$ cat src/rtl/riscv_mem_arbiter.sv
// Round-robin arbiter sharing one DRAM port between the icache and dcache line-fill paths.
// Holds a dcache write-back -> allocate pair on the port and aborts stalled transactions.
module riscv_mem_arbiter #(
  parameter int unsigned ADDR_W      = 64,
  parameter int unsigned LINE_W      = 128,
  parameter int unsigned TIMEOUT_CYC = 1024
) (
  input  logic              clk,
  input  logic              rst,
  input  logic              ic_mem_rden,
  input  logic [ADDR_W-1:0] ic_addr,
  input  logic              dc_mem_rden,
  input  logic              dc_mem_wren,
  input  logic [ADDR_W-1:0] dc_addr,
  input  logic [LINE_W-1:0] dc_wdata,
  input  logic              mem_ready,
  input  logic [LINE_W-1:0] mem_rdata,
  output logic              mem_rden,
  output logic              mem_wren,
  output logic [ADDR_W-1:0] mem_addr,
  output logic [LINE_W-1:0] mem_wdata,
  output logic              ic_mem_ready,
  output logic              dc_mem_ready,
  output logic [LINE_W-1:0] rdata,
  output logic              mem_err
);

  localparam int unsigned CntW = (TIMEOUT_CYC > 1) ? $clog2(TIMEOUT_CYC) : 1;

  typedef enum logic [1:0] {StIdle, StGrantIc, StGrantDc} state_e;

  state_e            state_q, state_d;
  logic              last_grant_q, last_grant_d;
  logic              write_q, write_d;
  logic [ADDR_W-1:0] addr_q, addr_d;
  logic [LINE_W-1:0] wdata_q, wdata_d;
  logic [CntW-1:0]   cnt_q, cnt_d;
  logic              err_q, err_d;

  logic dc_req;
  logic grant_dc;
  logic timeout;

  assign dc_req   = dc_mem_rden | dc_mem_wren;
  // Tie goes to the requester that was not served last (IC=0, DC=1).
  assign grant_dc = dc_req & (~ic_mem_rden | ~last_grant_q);
  assign timeout  = (cnt_q == CntW'(TIMEOUT_CYC - 1));

  always_comb begin
    state_d      = state_q;
    last_grant_d = last_grant_q;
    write_d      = write_q;
    addr_d       = addr_q;
    wdata_d      = wdata_q;
    cnt_d        = cnt_q;
    err_d        = 1'b0;
    unique case (state_q)
      StIdle: begin
        cnt_d = '0;
        if (grant_dc) begin
          state_d = StGrantDc;
          addr_d  = dc_addr;
          wdata_d = dc_wdata;
          write_d = dc_mem_wren;
        end else if (ic_mem_rden) begin
          state_d = StGrantIc;
          addr_d  = ic_addr;
          write_d = 1'b0;
        end
      end
      StGrantIc: begin
        if (mem_ready || timeout) begin
          state_d      = StIdle;
          last_grant_d = 1'b0;
          err_d        = ~mem_ready;
        end else begin
          cnt_d = cnt_q + 1'b1;
        end
      end
      StGrantDc: begin
        if (mem_ready && write_q && dc_mem_rden) begin
          // Write-back done with a fill pending: keep the port and turn it into the read.
          addr_d  = dc_addr;
          write_d = 1'b0;
          cnt_d   = '0;
        end else if (mem_ready || timeout) begin
          state_d      = StIdle;
          last_grant_d = 1'b1;
          err_d        = ~mem_ready;
        end else begin
          cnt_d = cnt_q + 1'b1;
        end
      end
      default: state_d = StIdle;
    endcase
  end

  always_ff @(posedge clk or posedge rst) begin
    if (rst) begin
      state_q      <= StIdle;
      last_grant_q <= 1'b0;
      write_q      <= 1'b0;
      addr_q       <= '0;
      wdata_q      <= '0;
      cnt_q        <= '0;
      err_q        <= 1'b0;
    end else begin
      state_q      <= state_d;
      last_grant_q <= last_grant_d;
      write_q      <= write_d;
      addr_q       <= addr_d;
      wdata_q      <= wdata_d;
      cnt_q        <= cnt_d;
      err_q        <= err_d;
    end
  end

  assign mem_rden     = (state_q != StIdle) & ~write_q;
  assign mem_wren     = (state_q != StIdle) & write_q;
  assign mem_addr     = addr_q;
  assign mem_wdata    = wdata_q;
  assign ic_mem_ready = mem_ready & (state_q == StGrantIc);
  assign dc_mem_ready = mem_ready & (state_q == StGrantDc);
  assign rdata        = mem_rdata;
  assign mem_err      = err_q;

endmodule
$ cat config.mk
export PLATFORM = asap7
export DESIGN_NAME = riscv_mem_arbiter
export DESIGN_NICKNAME = d
export VERILOG_FILES = /design/src/rtl/riscv_mem_arbiter.sv
export SDC_FILE = /design/constraint.sdc
export NUM_CORES = 1
export LEC_CHECK = 0
export ABC_AREA = 1
export BUFFER_PORTS_ARGS = -buffer_cell BUFx2_ASAP7_75t_R
export CAP_MARGIN = 5
export CORE_AREA = 1 1 23.3 23.5
export CORNER = TC
export CTS_BUF_LIST = BUFx4_ASAP7_75t_R
export DETAILED_ROUTE_END_ITERATION = 8
export DIE_AREA = 0 0 24.3 24.5
export PLACE_DENSITY = 0.62
export SLEW_MARGIN = 20
export SYNTH_ARGS = -nofsm -noshare
export SYNTH_HDL_FRONTEND = slang
export SYNTH_SLANG_ARGS = --single-unit
$ cat constraint.sdc
# times in ps, capacitances in fF
create_clock -name clk -period 600 [get_ports clk]
set_input_delay 60 -clock clk [delete_from_list [all_inputs] [get_ports clk]]
set_output_delay 60 -clock clk [all_outputs]
set_load 2 [all_outputs]
==> key figures, run 1 <==
Timing
  – Final setup vio count: 0
  – Fin. Hold Viols: 0
  – RSZ-0062 raised after global routing: false
  – Worst hold slack: roughly 5.7 ps
  – Crit path time final: 445 ps
  – Slew HR: 10.4%
  – Worst clock skew: a little over 6 ps
  – Least-Margin Pin Slew: roughly 290 ps
  – Setup TNS: 0 ps
  – Fmax: between 2000 and 2500 MHz
  – Period utilization: 74.1%
  – Fin. max-slew vios: 0

Clock network
  – CTS clk-pin slew, worst paths: around 17 ps
  – CTS Buf Count: 39
  – Clk root buf: BUFx4
  – Max Root-Sink Buffers: 3
  – Worst-Skew Late Latency: 96 ps
  – Post-CTS Setup Inserts: 0
  – Clock sink total: 207
  – H-tree depth reported by CTS: 2
  – TritonCTS clock tree: done

Detailed routing
  – Avg WL per Cell: 2.06 µm
  – Vias: 14.1k
  – Post-route antenna net violation count: 0
  – Number of vias per cell: 6.25
  – Drt pass-1 iters: 4
  – DR iter-0 viols: around 290
  – Final Routed Wirelength: 4.65 mm
  – Post-route DRC violation count: 0

Synth
  – Syn_area_per_cell: 0.127 µm²
  – Post-synthesis cell count: approximately 1.3k
  – Synth warnings: 1
  – Mapped Area: 166 µm²
  – Synth Register Bits: 207
  – Synth unique cells: 26
  – Seq/Total Area, Yosys: 47.3%

Final layout
  – Fin area: around 220 µm²
  – Fin nets: about 2.5k
  – Layout cell share with drive strength beyond 1: 38.6%
  – Filler instances: about 2.5k
  – Diodes inserted: 0
  – Post-layout util: 44.9%
  – P&R area growth vs syn: 34.9%

Setup path
  – Worst r2r path cells: 6
  – CP max FO: 45
  – Crit path capture type: register
  – Critical Path RT: ~700 ps
  – Setup crit start kind: register
  – CP Data Arrival Time: 531 ps
  – Critical path type: reg2reg

Run
  – MaxCap Viol Count: 0

Power and ir drop
  – Clock network power share: 13.0%
  – Final Total Pwr: between 2000 and 2500 µW
  – Sw Ratio: between 40% and 50%
  – Worst IR Drop VDD: just under 4 mV
  – Internal: roughly 1400 µW
  – Sequential share of power: 31.0%
  – PD cells: 10800 mW/mm²
  – Psw: approximately 1000 µW
  – LEAKAGE: 0.148 µW
  – Comb pwr share: 56.1%

Status
  – Status: completed

Floorplanning
  – Rows: 83
  – Die height: 24.5 µm
  – Io pins: 715
  – Initial Util: about 33%
  – Full die area: just under 600 µm²
  – Die W: 24.3 µm
  – Core box area: between 400 and 500 µm²

Placement
  – Placed Area: 198 µm²
  – Input/output buffers: about 460
  – Post-DP HPWL: between 3 and 4 mm
  – GPL Wtd Cong: 0.577

GRT
  – Vias in the first global route: 13.3k
  – GRT Util Overall: 9.14%
  – Overflow after GRT: 0
  – First-pass GRT wire length: 7.01 mm
  – Largest net degree at the start of global routing: 110

Min path
  – Min-delay worst type: in2reg
  – Min-Delay Path Depth: 4
==> cells in the final DEF (no fill, tap or decap) <==
cell type,synthesis,routed
AOI21x1,7,7
NOR2x1,86,86
DFFASRHQNx1,207,207
BUFx16f,0,2
AOI22x1,1,1
OAI22x1,2,2
OR3x1,3,3
AND3x1,129,129
BUFx2,189,715
BUFx4,2,54
NAND2x1,20,20
AO21x1,195,195
NAND2x2,2,2
TIEHIx1,1,207
BUFx3,6,6
OAI21x1,143,143
INVx2,2,11
AO31x2,1,1
OA21x2,2,2
BUFx10,0,1
AO21x2,1,1
AND2x2,7,7
BUFx6f,0,5
INVx5,0,1
AO22x1,2,2
NAND3x1,6,6
INVx3,0,2
INVx1,281,279
==> per-stage QoR <==
| stage | std cells | setup slack [ps] |
|---|---|---|
| finish | 2263 | 155 |
| global route | 2263 | 132 |
| CTS | 2254 | 162 |
| detailed placement | 1940 | 170 |
| global placement | 1940 | 175 |
| floorplan | 1510 | 264 |
==> synth_stat cells (all sizes together) <==
master / n / share of area [%]
AND2: 7 / 0.37
AND3: 129 / 6.8
AO21: 196 / 10
AO22: 2 / 0.16
AO31: 1 / 0.14
AOI21: 7 / 0.49
AOI22: 1 / 0.088
BUF: 206 / 9.9
DFFASRHQN: 207 / 47
INV: 283 / 7.5
NAND2: 22 / 1.2
NAND3: 6 / 0.58
NOR2: 86 / 4.5
OA21: 2 / 0.12
OAI21: 143 / 10
OAI22: 2 / 0.18
OR3: 3 / 0.16
TIEHI: 1 / 0.026
==> registers in the layout, summed over array words and instances, names as in the netlist <==
signal	count
cnt_q	10
last_grant_q	1
mem_addr	64
mem_err	1
mem_wdata	128
state_q	2
write_q	1
==> layer usage <==
layer  vias up  wire length [µm]  global-route usage [%]
M1        5274                 -                       -
M4         367               861                    6.43
M7           -                 0                       0
M5          94               303                    3.05
M2        7236              1600                    20.3
M6           0                69                    1.32
M3        1163              1820                    15.2
==> area by class of cell <==
cell class                      instances  area, µm²  area share, %
Sequential cell                       207       78.5           35.1
Tap cell                              166       4.84           2.16
Clock inverter                         10      0.598          0.267
Multi-Input combinational cell        607       58.5           26.1
Inverter                              283       12.5           5.59
Clock buffer                           54       5.51           2.46
Timing Repair Buffer                  729       54.2           24.2
Tie cell                              207       9.05           4.05
==> logic make-up after synthesis <==
| logic type | count (synthesis) | share of synthesized area, % |
|---|---|---|
| buffers and inverters | 489 | 17.4 |
| AO/OA/AOI/OAI | 354 | 21.6 |
| AND/OR/NAND/NOR | 253 | 13.7 |
| flip-flops | 207 | 47.3 |
| other | 1 | 0.0264 |
==> power by group through the flow <==
stage                     combinational [µW]  sequential [µW]  clock, µW
after global routing                    1430              756        338
final                                   1350              748        314
after global placement                  1280              757          0
after CTS                               1350              748        322
after floorplan                         1010              752          0
after detailed placement                1290              758          0
==> worst paths after layout <==
| kind | from | end | slack [ps] |
|---|---|---|---|
| max | state_q[0]$_DFFE_PP0P_ | mem_addr[28]$_DFFE_PP0P_ | 155 |
| max reg2reg | state_q[0]$_DFFE_PP0P_ | mem_addr[28]$_DFFE_PP0P_ | 155 |
| min | ic_addr[37] | mem_addr[37]$_DFFE_PP0P_ | 6 |
| max in group asynchronous | rst | mem_addr[60]$_DFFE_PP0P_ | 417 |
| min in group asynchronous | rst | mem_wdata[17]$_DFFE_PP0P_ | 18 |
| min reg2reg | last_grant_q$_DFFE_PP0P_ | last_grant_q$_DFFE_PP0P_ | 59 |
==> repair_timing <==
action / 4_1_cts / 5_1_grt
hold buffers: 250 / 7
resized for setup: 0 / 0
endpoints found under the hold margin: 197 / 7
==> worst max-delay path: stages (launching register included) <==
cell and delay [ps]:
DFFASRHQNx1 87, AND2x2 92, OAI21x1 45, INVx1 27, AO21x2 70, BUFx10 55, OAI21x1 19
Power figures use the tool's default switching activity.
==> inputs of run 2 (changes only) <==
--- a/config.mk
+++ b/config.mk
@@ -13,7 +13,7 @@
 export CTS_BUF_LIST = BUFx4_ASAP7_75t_R
 export DETAILED_ROUTE_END_ITERATION = 8
 export DIE_AREA = 0 0 24.3 24.5
-export PLACE_DENSITY = 0.62
+export PLACE_DENSITY = 0.6
 export SLEW_MARGIN = 20
 export SYNTH_ARGS = -nofsm -noshare
 export SYNTH_HDL_FRONTEND = slang
==> constraint.sdc (replaced) <==
# times in ps, capacitances in fF
create_clock -name clk -period 450 [get_ports clk]
set_input_delay 45 -clock clk [delete_from_list [all_inputs] [get_ports clk]]
set_output_delay 45 -clock clk [all_outputs]
set_load 2 [all_outputs]
==> run 2 against run 1 <==
Compared with the run above:
- sequential cell count stayed put
- via count is 10% higher
- count of clock-buffer cells in the layout is 1 lower
- worst hold slack better by 1.9 ps
- critical path type is now reg2out
- largest power group unchanged
- highest routed layer is now M7
==> key figures, run 2 (synthesis results as in run 1) <==
Placement
  – GPL Wtd Cong: 0.576 (-0.28%)
  – Post-DP HPWL: 3.41 mm (+2.1%)
  – Input/output buffers: 458 (unchanged)

Timing
  – Crit path time final: about 390 ps
  – Fin. Hold Viols: 0 (unchanged)
  – Period utilization: 87.4%
  – Worst hold slack: 7.56 ps (+1.88 ps)
  – Setup TNS: 0 ps (unchanged)
  – Fin. max-slew vios: 0 (unchanged)
  – RSZ-0062 raised after global routing: false
  – Slew HR: 35.2% (+25 points)
  – Worst clock skew: 6.86 ps (+0.701 ps)
  – Fmax: 2540 MHz
  – Least-Margin Pin Slew: 207 ps (-79.2 ps)
  – Final setup vio count: 0 (unchanged)

GRT
  – Overflow after GRT: 0 (unchanged)
  – Vias in the first global route: 14.2k (+7.0%)
  – GRT Util Overall: 9.59% (+0.46 points)
  – First-pass GRT wire length: 7.38 mm (+5.3%)
  – Largest net degree at the start of global routing: 80 (-27%)

Floorplanning
  – Core box area: 499 µm² (unchanged)
  – Die height: 24.5 µm (unchanged)
  – Io pins: 715 (unchanged)
  – Die W: 24.3 µm (unchanged)
  – Initial Util: 33.3% (unchanged)
  – Rows: 83 (unchanged)
  – Full die area: 595 µm² (unchanged)

Setup path
  – Critical path type: reg2out
  – CP Data Arrival Time: 348 ps (-182 ps)
  – CP max-delay cell: DFFASRHQNx1
  – Crit-path cells: AND2x2 > BUFx3 > NOR2x1 > BUFx2
  – Critical Path RT: 405 ps (-281 ps)
  – R2r setup slk: 70 ps (-86 ps)
  – CP max FO: 52 (+16%)
  – Crit path capture type: primary output
  – Slowest Stage Delay on Critical Path: 87 ps (-5 ps)
  – Setup crit start kind: register

Min path
  – Min-delay worst type: in2reg

Clock network
  – Clock sink total: 207 (unchanged)
  – TritonCTS clock tree: done
  – CTS clk-pin slew, worst paths: 15 ps (about the same)
  – Max Root-Sink Buffers: 3 (unchanged)
  – Clk root buf: BUFx4
  – CTS Buf Count: 40 (+2.6%)
  – H-tree depth reported by CTS: 2 (unchanged)
  – Worst-Skew Late Latency: 96 ps (about the same)

Status
  – Status: completed

Detailed routing
  – M3 WL: 2.07 mm (+14%)
  – Drt pass-1 iters: 5 (+1)
  – Post-route DRC violation count: 0 (unchanged)
  – Wl on M2: 1.67 mm (+4.4%)
  – Wire length on M4: 828 µm (-3.8%)
  – Number of vias per cell: 6.16 (-1.4%)
  – Vias: 15.6k (+10%)
  – Avg WL per Cell: 1.97 µm (-4.2%)
  – Final Routed Wirelength: 4.98 mm (+7.0%)
  – Post-route antenna net violation count: 0 (unchanged)
  – DR iter-0 viols: 313 (+7.6%)

Final layout
  – Filler instances: 2421 (-2.8%)
  – Diodes inserted: 0 (unchanged)
  – Fin nets: 2733 (+11%)
  – Layout cell share with drive strength beyond 1: 45.5% (+6.9 points)
  – Commonest non-fill, non-tap cells in the layout: BUFx2 (972), INVx1 (279), DFFASRHQNx1 (207), TIEHIx1 (207), AO21x1 (195)
  – Number of flip-flops in the largest register: 128 (unchanged)
  – P&R area growth vs syn: 46.9%
  – Commonest non-fill, non-tap cell in the layout: BUFx2

Power and ir drop
  – Worst IR Drop VDD: 4.87 mV (+26%)
  – PD cells: 14000 mW/mm² (+30%)
  – LEAKAGE: 0.168 µW (+13%)
  – Final Total Pwr: 3410 µW (+41%)

Run
  – MaxCap Viol Count: 0 (unchanged)
run 2: cell type report:
class                   count  area [µm²]  area share (%)
flip-flops and latches    207        78.5            32.2
inverters                 283        12.5            5.13
tie cells                 207        9.05            3.72
repair buffers            997        74.3            30.5
multi-input cells         607        58.5            24.0
clock buffers              53        5.41            2.22
clock inverters             8       0.467           0.192
well taps                 166        4.84            1.99
run 2: what timing repair did:
item / CTS / global route
gates resized for setup: 0 / 0
setup buffers: 0 / 0
endpoints found under the setup margin: 0 / 0
hold endpoints to repair: 272 / 36
hold buffers: 405 / 109
run 2: routing by layer:
layer | part of all wire [%] | track usage, % | vias to the layer above
M1 | - | - | 5808
M2 | 34 | 20.8 | 8035
M3 | 42 | 17.0 | 1234
M4 | 17 | 5.92 | 374
M5 | 6.7 | 3.17 | 106
M6 | 1.3 | 1.33 | 6
M7 | 0.10 | 0.0759 | -
run 2: per-stage QoR:
stage	cell area [µm²]	utilization [%]	instances	setup WS, ps
floorplan	175	-	1510	129
global placement	199	40.0	1950	99.4
detailed placement	199	40.0	1950	95.4
CTS	235	47.1	2416	52.9
global route	244	48.8	2528	42.2
finish	244	48.8	2528	56.8
run 2: power breakdown:
| part | internal, µW | leakage [µW] | total [µW] | switching (µW) |
|---|---|---|---|---|
| Sequential | 918 | 0.0354 | 999 | 80.9 |
| Clock | 212 | 0.00674 | 411 | 198 |
| Combinational | 886 | 0.126 | 2000 | 1120 |
| Total | 2020 | 0.168 | 3410 | 1400 |
run 2: path summary, 6_finish.rpt:
kind | endpoint | startpoint | cells past startpoint
worst max-delay path | mem_wren | state_q[0]$_DFFE_PP0P_ | 4
min in group asynchronous | mem_wdata[38]$_DFFE_PP0P_ | rst | 4
worst max register to register | mem_addr[16]$_DFFE_PP0P_ | state_q[1]$_DFFE_PP0P_ | 9
worst min register to register | last_grant_q$_DFFE_PP0P_ | last_grant_q$_DFFE_PP0P_ | 1
max in group asynchronous | mem_wdata[87]$_DFFE_PP0P_ | rst | 5
worst min-delay path | write_q$_DFFE_PP0P_ | dc_mem_wren | 5
run 2: critical path: cells and delay by family, from the launching register on:
| family | cells | cell delay [ps] |
|---|---|---|
| DFF | 1 | 87 |
| and+or+nand+nor | 2 | 70 |
| buffers and inverters | 2 | 89 |
==> inputs of run 3 (changes only) <==
--- a/config.mk
+++ b/config.mk
@@ -8,12 +8,12 @@
 export ABC_AREA = 1
 export BUFFER_PORTS_ARGS = -buffer_cell BUFx2_ASAP7_75t_R
 export CAP_MARGIN = 5
-export CORE_AREA = 1 1 23.3 23.5
+export CORE_AREA = 1 1 23.8 24
 export CORNER = TC
 export CTS_BUF_LIST = BUFx4_ASAP7_75t_R
 export DETAILED_ROUTE_END_ITERATION = 8
-export DIE_AREA = 0 0 24.3 24.5
-export PLACE_DENSITY = 0.6
+export DIE_AREA = 0 0 24.8 25
+export PLACE_DENSITY = 0.58
 export SLEW_MARGIN = 20
 export SYNTH_ARGS = -nofsm -noshare
 export SYNTH_HDL_FRONTEND = slang
==> constraint.sdc (replaced) <==
# times in ps, capacitances in fF
create_clock -name clk -period 485 [get_ports clk]
set_input_delay 48.5 -clock clk [delete_from_list [all_inputs] [get_ports clk]]
set_output_delay 48.5 -clock clk [all_outputs]
set_load 2 [all_outputs]
==> run 3 against run 2 <==
Compared with the run above:
- combinational power is 7% lower
- design area fell by 0.47%
- cell count fell by 0.99%
- non-clock buffer count decreased by 26
- critical path depth grew 4
- worst hold slack lost 3.8 ps
- sequential cell count did not move
- global-route usage fell by 0.36 points
- worst setup slack improved by 34 ps
- critical endpoint is now mem_addr[29]$_DFFE_PP0P_
- largest power group unchanged
==> key figures, run 3 (synthesis results as in run 1) <==
Status
  – Status: completed

Timing
  – Slew HR: 23.8% (-11 points)
  – Crit path time final: 394 ps
  – Period utilization: 81.3%
  – Worst hold slack: 3.72 ps (-3.84 ps)
  – Setup TNS: 0 ps (unchanged)
  – Least-Margin Pin Slew: 244 ps (+36.3 ps)
  – Worst clock skew: 5.29 ps (-1.57 ps)
  – Final setup vio count: 0 (unchanged)
  – Fin. Hold Viols: 0 (unchanged)
  – Fin. max-slew vios: 0 (unchanged)
  – Fmax: between 2000 and 3000 MHz
  – RSZ-0062 raised after global routing: false

Placement
  – Post-DP HPWL: 3.45 mm (+1.2%)
  – Placed Area: 200 µm² (+0.37%)
  – Input/output buffers: 458 (unchanged)
  – GPL Wtd Cong: 0.592 (+2.9%)

Setup path
  – CP Data Arrival Time: 471 ps (+123 ps)
  – Critical Path RT: 562 ps (+157 ps)
  – Critical path type: reg2reg
  – R2r endpoint: mem_addr[29]$_DFFE_PP0P_
  – CP max-delay cell: DFFASRHQNx1
  – Most used cell, CP: NAND2x2
  – Setup crit start kind: register
  – Slowest Stage Delay on Critical Path: 87 ps (about the same)
  – Crit-path cells: NAND2x2 > INVx2 > NAND2x2 > NAND2x1 > AO21x2 > BUFx3 > OAI21x1 > BUFx2
  – Crit path capture type: register
  – Worst R2R Start: state_q[0]$_DFFE_PP0P_
  – Worst r2r path cells: 8 (-1)
  – CP max FO: 25 (-52%)
  – R2r setup slk: 91 ps (+21 ps)

Floorplanning
  – Rows: 84 (+1.2%)
  – Die W: 24.8 µm (+2.1%)
  – Core box area: 516 µm² (+3.4%)
  – Initial Util: 32.2% (-1.1 points)
  – Io pins: 715 (unchanged)
  – Full die area: 620 µm² (+4.1%)
  – Die height: 25 µm (+2.0%)

GRT
  – Largest net degree at the start of global routing: 131 (+64%)
  – Vias in the first global route: 14.2k (-0.20%)
  – Overflow after GRT: 0 (unchanged)
  – GRT Util Overall: 9.23% (-0.36 points)
  – First-pass GRT wire length: 7.39 mm (+0.14%)

Detailed routing
  – DR iter-0 viols: 282 (-9.9%)
  – Number of vias per cell: 6.15 (-0.12%)
  – Wire length on M4: 829 µm (+0.12%)
  – Avg WL per Cell: 1.99 µm (+1.1%)
  – Post-route DRC violation count: 0 (unchanged)
  – Vias: 15.4k (-1.1%)
  – M3 WL: 2.07 mm (-0.43%)
  – Post-route antenna net violation count: 0 (unchanged)
  – Final Routed Wirelength: 4.98 mm (about the same)
  – Wl on M2: 1.71 mm (+2.3%)
  – Drt pass-1 iters: 4 (-1)

Clock network
  – CTS clk-pin slew, worst paths: 18 ps (+3 ps)
  – CTS Buf Count: 38 (-5.0%)
  – Post-CTS Setup Inserts: 0 (unchanged)
  – Clk root buf: BUFx4
  – TritonCTS clock tree: done
  – Max Root-Sink Buffers: 3 (unchanged)
  – Post-CTS Resized: 0 (unchanged)
  – Clock sink total: 207 (unchanged)
  – Worst-Skew Late Latency: 96 ps (about the same)
  – H-tree depth reported by CTS: 2 (unchanged)

Run
  – MaxCap Viol Count: 0 (unchanged)

Power and ir drop
  – LEAKAGE: 0.167 µW (-0.16%)
  – PD cells: 13100 mW/mm² (-6.3%)
  – Worst IR Drop VDD: 4.47 mV (-8.2%)

Final layout
  – Number of flip-flops in the largest register: 128 (unchanged)
  – Fin area: 242 µm² (-0.47%)
  – Fin nets: 2705 (-1.0%)
  – Layout cell share with drive strength beyond 1: 44.9% (-0.63 points)
  – Commonest non-fill, non-tap cells in the layout: BUFx2 (941), INVx1 (279), DFFASRHQNx1 (207), TIEHIx1 (207), AO21x1 (195)
  – Diodes inserted: 0 (unchanged)
  – Commonest non-fill, non-tap cell in the layout: BUFx2
  – Filler instances: 2567 (+6.0%)
  – P&R area growth vs syn: 46.2%

Min path
  – Min-delay worst type: in2async
[run 3: power by group]
| group | internal [µW] | total [µW] | switching (µW) | leakage (µW) |
|---|---|---|---|---|
| logic | 837 | 1870 | 1030 | 0.125 |
| registers | 851 | 925 | 74.1 | 0.0354 |
| clock network | 203 | 386 | 184 | 0.00682 |
| total | 1890 | 3180 | 1290 | 0.167 |
[run 3: metal layers]
| layer | track usage [%] | part of all wire, % |
|---|---|---|
| M3 | 16.1 | 41 |
| M6 | 1.49 | 1.5 |
| M2 | 20.2 | 34 |
| M4 | 5.75 | 17 |
| M5 | 2.92 | 6.0 |
| M7 | 0 | 0 |
[run 3: area by class of cell]
| class | count | area [µm²] | share of cell area [%] |
|---|---|---|---|
| clock buffers | 55 | 5.61 | 2.32 |
| flip-flops and latches | 207 | 78.5 | 32.4 |
| repair buffers | 971 | 73.1 | 30.2 |
| well taps | 168 | 4.90 | 2.02 |
| tie cells | 207 | 9.05 | 3.74 |
| inverters | 283 | 12.5 | 5.15 |
| multi-input cells | 607 | 58.5 | 24.1 |
| clock inverters | 5 | 0.292 | 0.120 |
[run 3: stage by stage]
stage	utilization [%]	setup WS, ps	std cells	total power, µW
floorplan	-	161	1510	2180
global placement	38.8	116	1957	2540
detailed placement	38.8	112	1957	2550
CTS	45.6	95.1	2421	3120
global route	47.0	78.6	2503	3310
finish	47.0	90.7	2503	3180
[run 3: critical path, delay by kind of cell (launching register included)]
kind,cells,cell delay [ps]
DFF,1,87
AOI/OAI and AO/OA,2,85
and+or+nand+nor,3,88
buffers and inverters,3,94
[run 3: worst max-delay path by stage]
stage / endpoint / cells past startpoint / slack (ps) / from
global placement: mem_addr[61]$_DFFE_PP0P_ / 8 / 116 / state_q[1]$_DFFE_PP0P_
CTS: mem_addr[61]$_DFFE_PP0P_ / 8 / 95 / state_q[0]$_DFFE_PP0P_
finish: mem_addr[29]$_DFFE_PP0P_ / 8 / 91 / state_q[0]$_DFFE_PP0P_
global route: mem_addr[11]$_DFFE_PP0P_ / 8 / 79 / state_q[0]$_DFFE_PP0P_
floorplan: cnt_q[0]$_DFFE_PP0P_ / 1 / 161 / rst
detailed placement: mem_addr[29]$_DFFE_PP0P_ / 7 / 112 / state_q[0]$_DFFE_PP0P_
[run 3: timing repair]
action / CTS / global route
hold buffers: 404 / 79
hold endpoints to repair: 251 / 41
setup endpoints to repair: 0 / 0
